--- src/rtl/trap_pkg.sv ---
// Shared constants for the commit-stage trap controller: FSM encodings,
// exception codes, interrupt cause and privilege levels.
package trap_pkg;

    localparam logic [1:0] ST_IDLE  = 2'd0;
    localparam logic [1:0] ST_ISSUE = 2'd1;
    localparam logic [1:0] ST_DRAIN = 2'd2;

    localparam logic [3:0] EXC_INST_MISALIGN  = 4'd0;
    localparam logic [3:0] EXC_ILLEGAL        = 4'd2;
    localparam logic [3:0] EXC_BREAKPOINT     = 4'd3;
    localparam logic [3:0] EXC_LOAD_MISALIGN  = 4'd4;
    localparam logic [3:0] EXC_STORE_MISALIGN = 4'd6;
    localparam logic [3:0] EXC_ECALL_M        = 4'd11;

    localparam logic [31:0] IRQ_M_EXT_CAUSE = 32'h8000000B;

    localparam logic [1:0] PRIV_M = 2'b11;
    localparam logic [1:0] PRIV_U = 2'b00;

    localparam int unsigned MSTATUS_MIE     = 3;
    localparam int unsigned MSTATUS_MPP_LO  = 11;
    localparam int unsigned MSTATUS_MPP_HI  = 12;

endpackage

--- src/rtl/trap_ctrl.sv ---
// Commit-stage trap controller: classifies the WB instruction as retire, trap,
// MRET or external interrupt and drives CSR commit, flush and redirect.
module trap_ctrl
    import trap_pkg::*;
#(
    parameter int unsigned DATA_WIDTH = 32
) (
    input  logic                  clk,
    input  logic                  rst,
    input  logic                  commit_valid,
    input  logic [DATA_WIDTH-1:0] commit_pc,
    input  logic                  exc_valid,
    input  logic [3:0]            exc_code,
    input  logic [DATA_WIDTH-1:0] exc_tval,
    input  logic                  is_mret,
    input  logic                  irq_ext,
    input  logic                  mem_stall,
    input  logic [DATA_WIDTH-1:0] mstatus_in,
    input  logic [DATA_WIDTH-1:0] handler_addr,
    input  logic [DATA_WIDTH-1:0] mret_addr,
    output logic                  inst_commit,
    output logic                  exception_commit,
    output logic                  mret_commit,
    output logic [DATA_WIDTH-1:0] exception_pc,
    output logic [DATA_WIDTH-1:0] exception_cause,
    output logic [DATA_WIDTH-1:0] exception_tval,
    output logic                  flush,
    output logic                  redirect_valid,
    output logic [DATA_WIDTH-1:0] redirect_pc,
    output logic [1:0]            priv_level
);

    logic [1:0]            state_q, state_d;
    logic                  inst_commit_d, exception_commit_d, mret_commit_d;
    logic                  flush_d, redirect_valid_d;
    logic [DATA_WIDTH-1:0] exception_pc_d, exception_cause_d, exception_tval_d;
    logic [DATA_WIDTH-1:0] redirect_pc_d;
    logic [1:0]            priv_level_d;
    logic                  take_trap_c;
    logic                  mstatus_unused_c;

    // Only MIE and MPP are consumed from mstatus.
    assign mstatus_unused_c = ^mstatus_in;

    // Next-state and next-output selection; event priority lives in IDLE.
    always_comb begin
        state_d            = state_q;
        inst_commit_d      = 1'b0;
        exception_commit_d = 1'b0;
        mret_commit_d      = 1'b0;
        flush_d            = 1'b0;
        redirect_valid_d   = 1'b0;
        exception_pc_d     = exception_pc;
        exception_cause_d  = exception_cause;
        exception_tval_d   = exception_tval;
        redirect_pc_d      = redirect_pc;
        priv_level_d       = priv_level;
        take_trap_c        = 1'b0;

        case (state_q)
            ST_IDLE: begin
                if (commit_valid && !mem_stall) begin
                    if (exc_valid) begin
                        take_trap_c       = 1'b1;
                        exception_cause_d = DATA_WIDTH'(exc_code);
                        exception_tval_d  = exc_tval;
                    end else if (is_mret) begin
                        state_d          = ST_ISSUE;
                        mret_commit_d    = 1'b1;
                        inst_commit_d    = 1'b1;
                        flush_d          = 1'b1;
                        redirect_valid_d = 1'b1;
                        redirect_pc_d    = mret_addr;
                    end else if (irq_ext && mstatus_in[MSTATUS_MIE]) begin
                        take_trap_c       = 1'b1;
                        exception_cause_d = DATA_WIDTH'(IRQ_M_EXT_CAUSE);
                        exception_tval_d  = '0;
                    end else begin
                        inst_commit_d = 1'b1;
                    end
                end
                if (take_trap_c) begin
                    state_d            = ST_ISSUE;
                    exception_commit_d = 1'b1;
                    flush_d            = 1'b1;
                    redirect_valid_d   = 1'b1;
                    redirect_pc_d      = handler_addr;
                    exception_pc_d     = commit_pc;
                end
            end
            ST_ISSUE: begin
                state_d = ST_DRAIN;
                flush_d = 1'b1;
                // mret_commit is high exactly while an MRET sits in ISSUE.
                priv_level_d = mret_commit ? mstatus_in[MSTATUS_MPP_HI:MSTATUS_MPP_LO] : PRIV_M;
            end
            ST_DRAIN: begin
                state_d = ST_IDLE;
            end
            default: begin
                state_d = ST_IDLE;
            end
        endcase
    end

    // State and registered outputs.
    always_ff @(posedge clk or posedge rst) begin
        if (rst) begin
            state_q          <= ST_IDLE;
            inst_commit      <= 1'b0;
            exception_commit <= 1'b0;
            mret_commit      <= 1'b0;
            flush            <= 1'b0;
            redirect_valid   <= 1'b0;
            exception_pc     <= '0;
            exception_cause  <= '0;
            exception_tval   <= '0;
            redirect_pc      <= '0;
            priv_level       <= PRIV_M;
        end else begin
            state_q          <= state_d;
            inst_commit      <= inst_commit_d;
            exception_commit <= exception_commit_d;
            mret_commit      <= mret_commit_d;
            flush            <= flush_d;
            redirect_valid   <= redirect_valid_d;
            exception_pc     <= exception_pc_d;
            exception_cause  <= exception_cause_d;
            exception_tval   <= exception_tval_d;
            redirect_pc      <= redirect_pc_d;
            priv_level       <= priv_level_d;
        end
    end

endmodule

--- config.mk ---
export PLATFORM = asap7
export DESIGN_NAME = trap_ctrl
export DESIGN_NICKNAME = d
export VERILOG_FILES = /design/src/rtl/trap_pkg.sv /design/src/rtl/trap_ctrl.sv
export SDC_FILE = /design/constraint.sdc
export NUM_CORES = 1
export LEC_CHECK = 0
export BUFFER_PORTS_ARGS = -buffer_cell BUFx4_ASAP7_75t_R
export CORE_MARGIN = 1
export CORE_UTILIZATION = 42
export CORNER = BC
export DETAILED_ROUTE_END_ITERATION = 8
export GPL_TIMING_DRIVEN = 0
export PLACE_DENSITY = 0.79
export SLEW_MARGIN = 40
export SYNTH_ARGS = -nofsm -noshare
export SYNTH_HDL_FRONTEND = slang
export SYNTH_SLANG_ARGS = --single-unit
--- constraint.sdc ---
# times in ps, capacitances in fF
create_clock -name clk -period 279 [get_ports clk]
set_input_delay 13.95 -clock clk [delete_from_list [all_inputs] [get_ports clk]]
set_output_delay 13.95 -clock clk [all_outputs]
set_load 2 [all_outputs]
**Word level (Yosys, flattened, before mapping)**

Cells that the tools add are included.

- Flip-flop bits (word level): 137
- Output and inout bits: 135
- Logic and storage cells: 63

- Equal/unequal tests: 6
- Multiplexer cells: 35
- Reductions and logical operators: 11

Operators with widths:

| operator | number |
|---|---|
| 32-bit two-way mux | 10 |
| 1-bit two-way mux | 18 |
| 2-bit two-way mux | 5 |
| 3-bit by 2-bit inequality test with 1-bit output, second input constant | 3 |
| 4-bit AND reduction | 2 |
| 2-bit nonzero test | 3 |
| 2-bit one-hot mux with 2 select lines | 1 |
| 3-bit AND reduction | 1 |
| 2-bit by 1-bit equality test with 1-bit output, second input constant | 1 |
| 1-bit logical AND | 2 |
| 2-bit zero test | 1 |
| 2-bit by 1-bit inequality test with 1-bit output, second input constant | 1 |
| 2-bit inequality test, second input constant | 1 |
| 1-bit one-hot mux with 2 select lines | 1 |
| 2-bit AND reduction | 1 |
| 1-bit zero test | 1 |

**Depth between registers and ports, before layout**

Gate-level depths: netlist (run 1).

- Depth after elaboration: 8
- Depth in mapped cells: 7
- Gate-level depth less buffers: 5

**Least setup slack after synthesis (run 1)**

OpenSTA, ideal clock, no wires.

- Kind: reg2reg
- Start: reg state_q[0]
- End: reg redirect_pc[10]
- Setup time: 14.8 ps
- Data arrival time: 172.3 ps
- Path slack: 91.8 ps
- Cell stages (with the launch flop): 7
- Period minus slack after synthesis: 187.2 ps
- Cell sequence: DFFASRHQNx1 > INVx2 > OR4x1 > BUFx3 > AOI21x1 > BUFx2 > OA222x2

- Cells in the longest elaborated chain, start to end: 2

Ends and longest elaborated chain:

| what | line | text |
|---|---|---|
| start: declaration | trap_ctrl.sv:33 | `logic [1:0] state_q, state_d;` |
| start signal: assignment | trap_ctrl.sv:121 | `state_q <= state_d;` |
| 2-bit zero test | trap_ctrl.sv:60 | `case (state_q)` |
| 4-bit AND reduction (no line) | -- |  |
| end signal: assignment | trap_ctrl.sv:130 | `redirect_pc <= redirect_pc_d;` |
| end: declaration | trap_ctrl.sv:29 | `output logic [DATA_WIDTH-1:0] redirect_pc,` |

Every way passes these cells.
A chain may end at the register's enable or synchronous reset.

**Worst setup path after layout (run 1)**

- Start: reg state_q[0]
- End: reg redirect_pc[21]

Same word-level chain as after synthesis.

==> qor.yml, run 1 <==
gp_congestion: 0.588
numPortBuffers: 248
power.total_uw: 1930
hold_viol: 0
grt_pass1_wl_microns: 3450
cts_max_path_buffers: 2
holdCritPathClass: "primary input to register"
worstSetupEndpointType: "register"
synth_area_leaders: "DFFASRHQNx1 (60%), OA222x2 (8.1%), INVx1 (7.3%)"
drive_above_1_share: 0.594
post-route-period-util: 0.821
die_area_sq_um: 221
drt_first_pass_iters: 4
diodes: 0
ys_ff_latch: 110
synth_area_per_cell_sq_um: 0.158
place_ws_ps: 72.1
cp_max_fo: 10
multiInputGateArea_sq_um: 18.0
num_io_pins: 306
clkTransAtPathRegs_ps: 22
setup_viol_count_final: 0
max_freq_mhz: 4370
finalClockSkew_ps: 2.77
dp.final_hpwl_microns: 1520
cp_common_cell: "BUFx2"
setup_tns_ps: 0
ir_drop_uv: 4700
ys_seq_area_frac: 0.600
cpPeakStageDelay_ps: 58
drt-vias-per-instance: 6.20
cts_max_level: 3
wl_m3_microns: 1220
worst_pin_slew_ps: 92.7
cts_tree: "done"
min_from: "mstatus_in[12]"
cp-start-kind: "register"
max_slew_margin: 0.710
grt_pass1_vias: 6786
clk_latency_ps: 49
crit_slowest_cell: "DFFASRHQNx1"
fill_cells: 637
drv_cap: 0
gr-total-overflow: 0
rows: 47
post-synth-top-area-cell: "DFFASRHQNx1"
crit_type: "register to register"
reg2reg_depth: 7
dr_wl_m4_microns: 338
cp_top_family: "buffers and inverters"
outcome: "complete, no violations"
hold_depth: 3
cts_root_buf: "BUFx4"
seqCellArea_sq_um: 41.7
p_per_area_nw_per_um2: 15600
coreArea_sq_um: 162
clkSinkCount: 110
via_count: 7309
synth_top_cell_area_share: 0.600
r2r-start: "state_q[0]"
wl_per_cell_microns: 2.05
wirelength_microns: 2410
syn-cell-area_sq_um: 69.5
grt_use_total: 0.121
drc_errors: 0
cp.required_ps: 315
drv_slew: 0
drtAntennaViolNets: 0
leakagePower_uw: 0.0631
wl_m2_microns: 700
rsz0062_at_grt: "false"
start_util: 0.428
path_cells: "INVx2 -> OR4x1 -> BUFx3 -> AOI21x1 -> BUFx2 -> OA222x2 -> BUFx2"
worst_slack_ps: 50.0
worstReg2RegEnd: "redirect_pc[21]"
grt_max_degree: 50
worst-path-buf-inv: 4
crit_arrival_ps: 265
post-route-min-period_ps: 229
hold_path_end: "priv_level[1]"
nets: 1251
synthDistinctLibCells: 21
drtIter0Drc: 132
fp.dieW_microns: 14.9
numCtsBuffers: 9
die_h_microns: 14.9
design_area_sq_um: 124
postPlaceCellArea_sq_um: 104
syn_to_final_growth_pct: 78.6
yosysWarnings: 1
rrSetupSlack_ps: 50
syn_inst: 439
==> repair_timing <==
action	CTS	global route
setup buffers	0	0
gates resized for setup	0	0
hold buffers	188	57
endpoints found under the hold margin	132	60
==> cell type report <==
type | count | share of cell area
clock inverter | 1 | 0.000705
inverter | 119 | 0.0427
timing repair buffer | 495 | 0.353
buffer | 57 | 0.0357
multi-input combinational | 151 | 0.145
tap | 94 | 0.0221
tie | 137 | 0.0483
clock buffer | 15 | 0.0160
sequential | 110 | 0.336
==> flip-flops by register name, indices dropped and copies added (netlist names) <==
register	flops
exception_pc	32
exception_tval	32
redirect_pc	32
exception_cause	5
priv_level	2
state_q	2
exception_commit	1
flush	1
inst_commit	1
mret_commit	1
redirect_valid	1
==> where the power goes <==
group | total, uW | switching, uW | internal, uW
Sequential | 732 | 44.1 | 688
Clock | 369 | 189 | 181
Combinational | 830 | 341 | 489
==> tightest hold or removal path: stages <==
cell and delay, ps:
BUFx4 16, OR4x1 25, OA21x2 12
==> per-stage QoR <==
| step | hold slack (ps) | utilization | cells |
|---|---|---|---|
| detailed placement | 30.0 | 0.641 | 918 |
| global route | 0.486 | 0.764 | 1179 |
| CTS | -6.42 | 0.738 | 1122 |
| global placement | 34.3 | 0.637 | 916 |
| finish | 3.63 | 0.764 | 1179 |
| floorplan | 15.8 | - | 574 |
==> layer usage <==
metal / GRT usage / vias to the layer above / share of wire
M1: - / 2602 / -
M2: 0.244 / 3795 / 0.29
M3: 0.245 / 754 / 0.51
M4: 0.0525 / 156 / 0.14
M5: 0.0552 / 2 / 0.063
M6: 0 / 0 / 0
M7: 0 / - / 0
==> synthesized netlist by cell type, drive strengths merged <==
library cell  number
OR4                3
INV              119
TIELO              1
AOI21              4
OR2                1
AOI22              3
AND4               1
AND3               1
BUF               57
AO32              33
OA222             32
AND2               4
DFFASRHQN        110
TIEHI              1
OA21              35
OR3               33
NOR3               1
==> layout by cell type (no fill, tap or decap), types with 2 or more instances in the layout <==
master	count
BUFx12	2
INVx2	3
AND2x2	4
TIELOx1	27
AO32x1	33
OR4x1	3
BUFx2	292
AOI21x1	4
INVx4	2
OA222x2	32
BUFx3	9
TIEHIx1	110
BUFx6f	2
OA21x2	35
AOI22x1	3
BUFx4	257
BUFx8	3
OR3x1	32
BUFx16f	2
INVx1	115
DFFASRHQNx1	110
==> kinds of logic after synthesis <==
logic type / share of synthesized area
other cells: 0.00126
simple gates: 0.0588
buf+inv: 0.139
flops: 0.600
compound gates: 0.200
==> how the worst max path moves through the flow <==
stage	slack, ps	start	endpoint	cells after the start
2_1_floorplan	92	state_q[0]	redirect_pc[10]	6
4_1_cts	56	state_q[0]	redirect_pc[25]	7
3_5_place_dp	72	state_q[0]	redirect_pc[25]	6
5_1_grt	42	state_q[0]	redirect_pc[18]	7
3_3_place_gp	66	rst	priv_level[1]	2
6_report	50	state_q[0]	redirect_pc[21]	7
(Power assumes the default switching activity.)
==> run 2: changes to the inputs <==
--- a/config.mk
+++ b/config.mk
@@ -5,13 +5,14 @@
 export SDC_FILE = /design/constraint.sdc
 export NUM_CORES = 1
 export LEC_CHECK = 0
+export ABC_AREA = 1
 export BUFFER_PORTS_ARGS = -buffer_cell BUFx4_ASAP7_75t_R
 export CORE_MARGIN = 1
-export CORE_UTILIZATION = 42
+export CORE_UTILIZATION = 44
 export CORNER = BC
 export DETAILED_ROUTE_END_ITERATION = 8
 export GPL_TIMING_DRIVEN = 0
-export PLACE_DENSITY = 0.79
+export PLACE_DENSITY = 0.78
 export SLEW_MARGIN = 40
 export SYNTH_ARGS = -nofsm -noshare
 export SYNTH_HDL_FRONTEND = slang
==> constraint.sdc (replaced) <==
# times in ps, capacitances in fF
create_clock -name clk -period 200 [get_ports clk]
set_input_delay 10 -clock clk [delete_from_list [all_inputs] [get_ports clk]]
set_output_delay 10 -clock clk [all_outputs]
set_load 2 [all_outputs]
==> qor.yml, run 2 <==
outcome: "complete, no violations"
p_int_uw: 1760  # +30%
p_comb_frac: 0.466  # +0.036
worst_slack_ps: 6.27  # -43.7 ps
leakagePower_uw: 0.0710  # +12%
ys_ff_latch: 110  # unchanged
cts_root_buf: "BUFx4"
final_cell_mix: "BUFx2 (338), BUFx4 (258), INVx1 (180)"
cp_top_family: "buffers and inverters"
cp.required_ps: 237  # -79 ps
post-synth-top-area-cell: "DFFASRHQNx1"
hold_path_end: "redirect_pc[26]"
ir_drop_uv: 7400  # +57%
gr-total-overflow: 0  # unchanged
numCtsBuffers: 9  # unchanged
finalClockSkew_ps: 2.98  # +0.205 ps
cts_max_path_buffers: 2  # unchanged
ys_top_cells_by_count: "INVx1 (181), DFFASRHQNx1 (110), NAND2x1 (69), OAI21x1 (66), BUFx2 (47)"
p_clk_frac: 0.175  # -0.016
layoutNonFillerInstCount: 1432  # +21%
numPortBuffers: 249  # +0.40%
drc_errors: 0  # unchanged
p_sw_uw: 935  # +63%
worst_pin_slew_ps: 77.7  # -15.0 ps
post-route-period-util: 0.969  # +0.148
worst-path-buf-inv: 2  # -2
cpPeakStageDelay_ps: 49  # -9 ps
yosysWarnings: 1  # unchanged
nets: 1496  # +20%
diodes: 0  # unchanged
path_cells: "NAND2x1 -> NOR2x2 -> OAI21x1 -> BUFx3 -> BUFx4f -> OAI21x1"
via_count: 8103  # +11%
synth_area_per_cell_sq_um: 0.134  # -15%
die_h_microns: 15.9  # +7.2%
drt_first_pass_iters: 4  # unchanged
setup_viol_count_final: 0  # unchanged
dp.cells: 1125  # +23%
crit_arrival_ps: 230  # -35 ps
worstSetupEndpointType: "register"
drtAntennaViolNets: 0  # unchanged
cp-start-kind: "register"
synthMostInstantiatedCell: "INVx1"
rows: 51  # +8.5%
clkTransAtPathRegs_ps: 24  # +2 ps
max_slew_margin: 0.757  # +0.0468
cts_setup_buffers: 0  # unchanged
drive_above_1_share: 0.485  # -0.110
fp.dieW_microns: 15.9  # +7.2%
synth_top_cell_area_share: 0.489  # -0.112
wl_per_cell_microns: 1.78  # -13%
postPlaceCellArea_sq_um: 120  # +16%
holdCritPathClass: "primary input to register"
start_util: 0.447  # +0.0189
wirelength_microns: 2550  # +5.5%
synth_ff_type: "DFFASRHQNx1"
cts_tree: "done"
reg_top3: "exception_pc (32), exception_tval (32), redirect_pc (32)"
crit_type: "register to register"
rsz0062_at_grt: "true"
drv_cap: 0  # unchanged
gp_congestion: 0.562  # -4.4%
die_area_sq_um: 254  # +15%
r2r-start: "state_q[0]"
grt_use_total: 0.117  # -0.00441
place_ws_ps: 13.6  # -58.5 ps
drt-vias-per-instance: 5.66  # -8.7%
syn_inst: 637  # +45%
final_common_cell: "BUFx2"
num_io_pins: 306  # unchanged
post-route-min-period_ps: 194  # -35.3 ps
p_seq_frac: 0.359  # -0.020
swShare: 0.347  # +0.0498
p_per_area_nw_per_um2: 18800  # +20%
dp.final_hpwl_microns: 1650  # +8.3%
min_from: "handler_addr[26]"
crit_slowest_cell: "DFFASRHQNx1"
cp_common_cell: "OAI21x1"
grt_pass1_wl_microns: 3750  # +8.8%
max_freq_mhz: 5160  # +18%
fin_util: 0.752  # -0.0114
coreArea_sq_um: 191  # +18%
syn_to_final_growth_pct: 68.5
grt_pass1_vias: 7651  # +13%
power.total_uw: 2700  # +40%
async_flop_share: 1.00  # unchanged
clkSinkCount: 110  # unchanged
clk_latency_ps: 50  # about the same
grt_max_degree: 46  # -8.0%
synth_area_leaders: "DFFASRHQNx1 (49%), INVx1 (9.3%), OAI21x1 (9.0%)"
hold_depth: 6  # +3
drtIter0Drc: 117  # -11%
ys_seq_area_frac: 0.489  # -0.112
cts_max_level: 3  # unchanged
syn-cell-area_sq_um: 85.4  # +23%
worstReg2RegEnd: "redirect_pc[24]"
drv_slew: 0  # unchanged
cp_max_fo: 10  # unchanged
synthDistinctLibCells: 22  # +4.8%
reg2reg_depth: 6  # -1
hold_viol: 0  # unchanged
rrSetupSlack_ps: 6  # -44 ps
design_area_sq_um: 144  # +16%
==> run 2: cell type report <==
| class | count | area, sq um |
|---|---|---|
| Timing Repair Buffer | 542 | 47.3 |
| Clock inverter | 6 | 1.04 |
| Buffer | 63 | 4.91 |
| Clock buffer | 10 | 1.15 |
| Tie cell | 137 | 5.99 |
| Multi-Input combinational cell | 279 | 30.7 |
| Fill cell | 880 | 47.3 |
| Inverter | 183 | 8.08 |
| Tap cell | 102 | 2.97 |
| Sequential cell | 110 | 41.7 |
==> run 2: metrics by stage <==
stage | hold WS, ps | setup TNS (ps)
3_5_place_dp | 25.2 | 0
4_1_cts | -15.2 | 0
3_3_place_gp | 29.1 | -23.4
2_1_floorplan | 9.88 | 0
6_report | 2.23 | 0
5_1_grt | -0.210 | -3.55
==> run 2: timing repair <==
| action | in CTS | in global routing |
|---|---|---|
| endpoints found under the setup margin | 0 | 20 |
| gates resized for setup | 0 | 1 |
| hold endpoints to repair | 136 | 35 |
| hold buffers | 231 | 60 |
==> run 2: worst max path at each step <==
| stage | slack (ps) | from | cells past startpoint | end |
|---|---|---|---|---|
| final | 6 | state_q[0] | 6 | redirect_pc[24] |
| after floorplan | 32 | state_q[0] | 6 | exception_tval[14] |
| after global placement | -12 | rst | 2 | priv_level[1] |
| after CTS | 5 | state_q[0] | 7 | exception_tval[11] |
| after detailed placement | 14 | state_q[0] | 6 | exception_tval[22] |
| after global routing | -1 | state_q[0] | 6 | exception_tval[18] |
==> run 2: cells by family after synthesis <==
group | Yosys count | synth area share
buffers and inverters | 246 | 0.152
flip-flops | 110 | 0.489
other | 2 | 0.00102
AO/OA/AOI/OAI | 140 | 0.188
AND/OR/NAND/NOR | 139 | 0.171
==> run 2: layer usage <==
| metal | global-route usage | vias to the layer above | share of wire | wire [microns] |
|---|---|---|---|---|
| M1 | - | 3146 | - | - |
| M2 | 0.237 | 4189 | 0.31 | 793 |
| M3 | 0.238 | 603 | 0.49 | 1250 |
| M4 | 0.0557 | 165 | 0.13 | 341 |
| M5 | 0.0442 | 0 | 0.061 | 155 |
| M6 | 0 | 0 | 0 | 0 |
| M7 | 0 | - | 0 | 0 |
==> run 2: power by group through the flow <==
stage | logic [uW] | registers [uW] | clock network [uW]
2_1_floorplan | 592 | 982 | 0
3_3_place_gp | 1060 | 986 | 0
3_5_place_dp | 1070 | 986 | 0
4_1_cts | 1210 | 964 | 478
5_1_grt | 1310 | 975 | 500
6_report | 1260 | 967 | 473
==> run 2: worst min-delay path: cells and delay by family <==
kind	cells	cell delay, ps
buffers and inverters	3	35
AND/OR/NAND/NOR	2	16
AO/OA/AOI/OAI	1	6
==> run 3: changes to the inputs <==
--- a/config.mk
+++ b/config.mk
@@ -13,6 +13,7 @@
 export DETAILED_ROUTE_END_ITERATION = 8
 export GPL_TIMING_DRIVEN = 0
 export PLACE_DENSITY = 0.78
+export SETUP_SLACK_MARGIN = 30.0
 export SLEW_MARGIN = 40
 export SYNTH_ARGS = -nofsm -noshare
 export SYNTH_HDL_FRONTEND = slang
==> qor.yml, run 3 (synthesis gave the netlist of run 2 again) <==
outcome: "complete, no violations"
start_util: 0.447  # unchanged
post-route-min-period_ps: 170  # -23.8 ps
drc_errors: 0  # unchanged
clkTransAtPathRegs_ps: 25  # about the same
drtAntennaViolNets: 0  # unchanged
final_common_cell: "BUFx2"
finalClockSkew_ps: 2.88  # -0.103 ps
syn_to_final_growth_pct: 72.0
grt_pass1_wl_microns: 3740  # -0.43%
cp.required_ps: 238  # +2 ps
drtIter0Drc: 140  # +20%
drv_slew: 0  # unchanged
dp.final_hpwl_microns: 1650  # unchanged
rsz0062_at_grt: "true"
max_slew_margin: 0.759  # +0.00206
holdCritPathClass: "primary input to register"
max_freq_mhz: 5880  # +14%
cts_tree: "done"
ir_drop_uv: 6350  # -14%
gr-total-overflow: 0  # unchanged
hold_viol: 0  # unchanged
clkSinkCount: 110  # unchanged
clk_latency_ps: 50  # about the same
reg_top3: "exception_pc (32), exception_tval (32), redirect_pc (32)"
crit_arrival_ps: 208  # -22 ps
grt_max_degree: 46  # unchanged
diodes: 0  # unchanged
wl_per_cell_microns: 1.79  # +0.60%
rows: 51  # unchanged
worst_pin_slew_ps: 77.1  # -0.659 ps
wirelength_microns: 2580  # +1.4%
setup_viol_count_final: 0  # unchanged
num_io_pins: 306  # unchanged
cp-start-kind: "register"
crit_type: "register to register"
die_area_sq_um: 254  # unchanged
cts_max_path_buffers: 2  # unchanged
die_h_microns: 15.9  # unchanged
grt_use_total: 0.116  # -0.000937
via_count: 8164  # +0.75%
place_ws_ps: 13.6  # unchanged
drt_first_pass_iters: 4  # unchanged
cp_max_fo: 10  # unchanged
nets: 1507  # +0.74%
drive_above_1_share: 0.496  # +0.0109
drv_cap: 0  # unchanged
leakagePower_uw: 0.0762  # +7.4%
fp.dieW_microns: 15.9  # unchanged
cts_max_level: 3  # unchanged
setup_tns_ps: 0  # unchanged
layoutNonFillerInstCount: 1443  # +0.77%
fill_cells: 829  # -5.8%
worstSetupEndpointType: "register"
p_per_area_nw_per_um2: 18400  # -2.1%
coreArea_sq_um: 191  # unchanged
drt-vias-per-instance: 5.66  # about the same
grt_pass1_vias: 7716  # +0.85%
final_cell_mix: "BUFx2 (332), BUFx4 (258), INVx1 (180)"
numPortBuffers: 249  # unchanged
dp.cells: 1125  # unchanged
numCtsBuffers: 9  # unchanged
cts_root_buf: "BUFx4"
post-route-period-util: 0.850  # -0.119
worst_slack_ps: 30.1  # +23.8 ps
gp_congestion: 0.562  # unchanged
==> run 3: cell types whose count changed in the layout (fill, tap and decap cells not counted), sizes merged <==
cell / delta
BUF: +11
==> run 3: critical path, cell delays in order (launching register included) <==
cell,delay [ps]
DFFASRHQNx1,47
NAND2x1,17
NOR2x2,20
NAND2x2,15
BUFx6f,20
BUFx12f,17
AO22x2,18
==> run 3: area by class of cell <==
type / count / area, sq um / share of cell area
flip-flops and latches: 110 / 41.7 / 0.284
inverters: 183 / 8.12 / 0.0553
well taps: 102 / 2.97 / 0.0203
tie cells: 137 / 5.99 / 0.0408
multi-input cells: 279 / 31.0 / 0.211
clock buffers: 10 / 1.15 / 0.00785
clock inverters: 6 / 1.04 / 0.00705
plain buffers: 63 / 6.33 / 0.0431
repair buffers: 553 / 48.5 / 0.330
==> run 3: final timing paths <==
check | startpoint | endpoint | slack [ps] | cells past startpoint
worst max-delay path | state_q[1] | exception_tval[14] | 30 | 6
worst min-delay path | handler_addr[26] | redirect_pc[26] | 2 | 6
max in group asynchronous | rst | priv_level[1] | 153 | 5
worst min register to register | exception_pc[15] | exception_pc[15] | 48 | 2
worst max register to register | state_q[1] | exception_tval[14] | 30 | 6
min in group asynchronous | rst | exception_pc[20] | 5 | 5
==> run 3: through the flow <==
step	power [uW]	area (sq um)	util	hold WS (ps)
floorplan	1570	91.3	-	9.88
global placement	2050	120	0.626	29.1
detailed placement	2060	120	0.630	25.2
CTS	2630	141	0.736	-14.7
global route	2770	147	0.768	0.190
finish	2690	147	0.768	1.61
==> run 3: power by group <==
group | internal, uW | leakage (uW) | total (uW) | switching [uW]
logic | 677 | 0.0623 | 1250 | 578
registers | 912 | 0.0125 | 966 | 54.3
clock network | 169 | 0.00140 | 473 | 304
total | 1760 | 0.0762 | 2690 | 936
==> run 3: routing by layer <==
metal	global-route usage	wire length (microns)	vias to the layer above
M7	0	0	-
M6	0	0	0
M5	0.0439	152	2
M3	0.231	1270	591
M1	-	-	3168
M4	0.0579	348	160
M2	0.238	810	4243
==> run 3: what timing repair did <==
item                                    in CTS  in global routing
endpoints found under the setup margin      92                101
hold buffers                               233                 58
setup buffers                                8                  1
gates cloned                                 0                  2
pin swaps                                    1                 13
endpoints found under the hold margin      136                 50
gates resized for setup                     13                 41
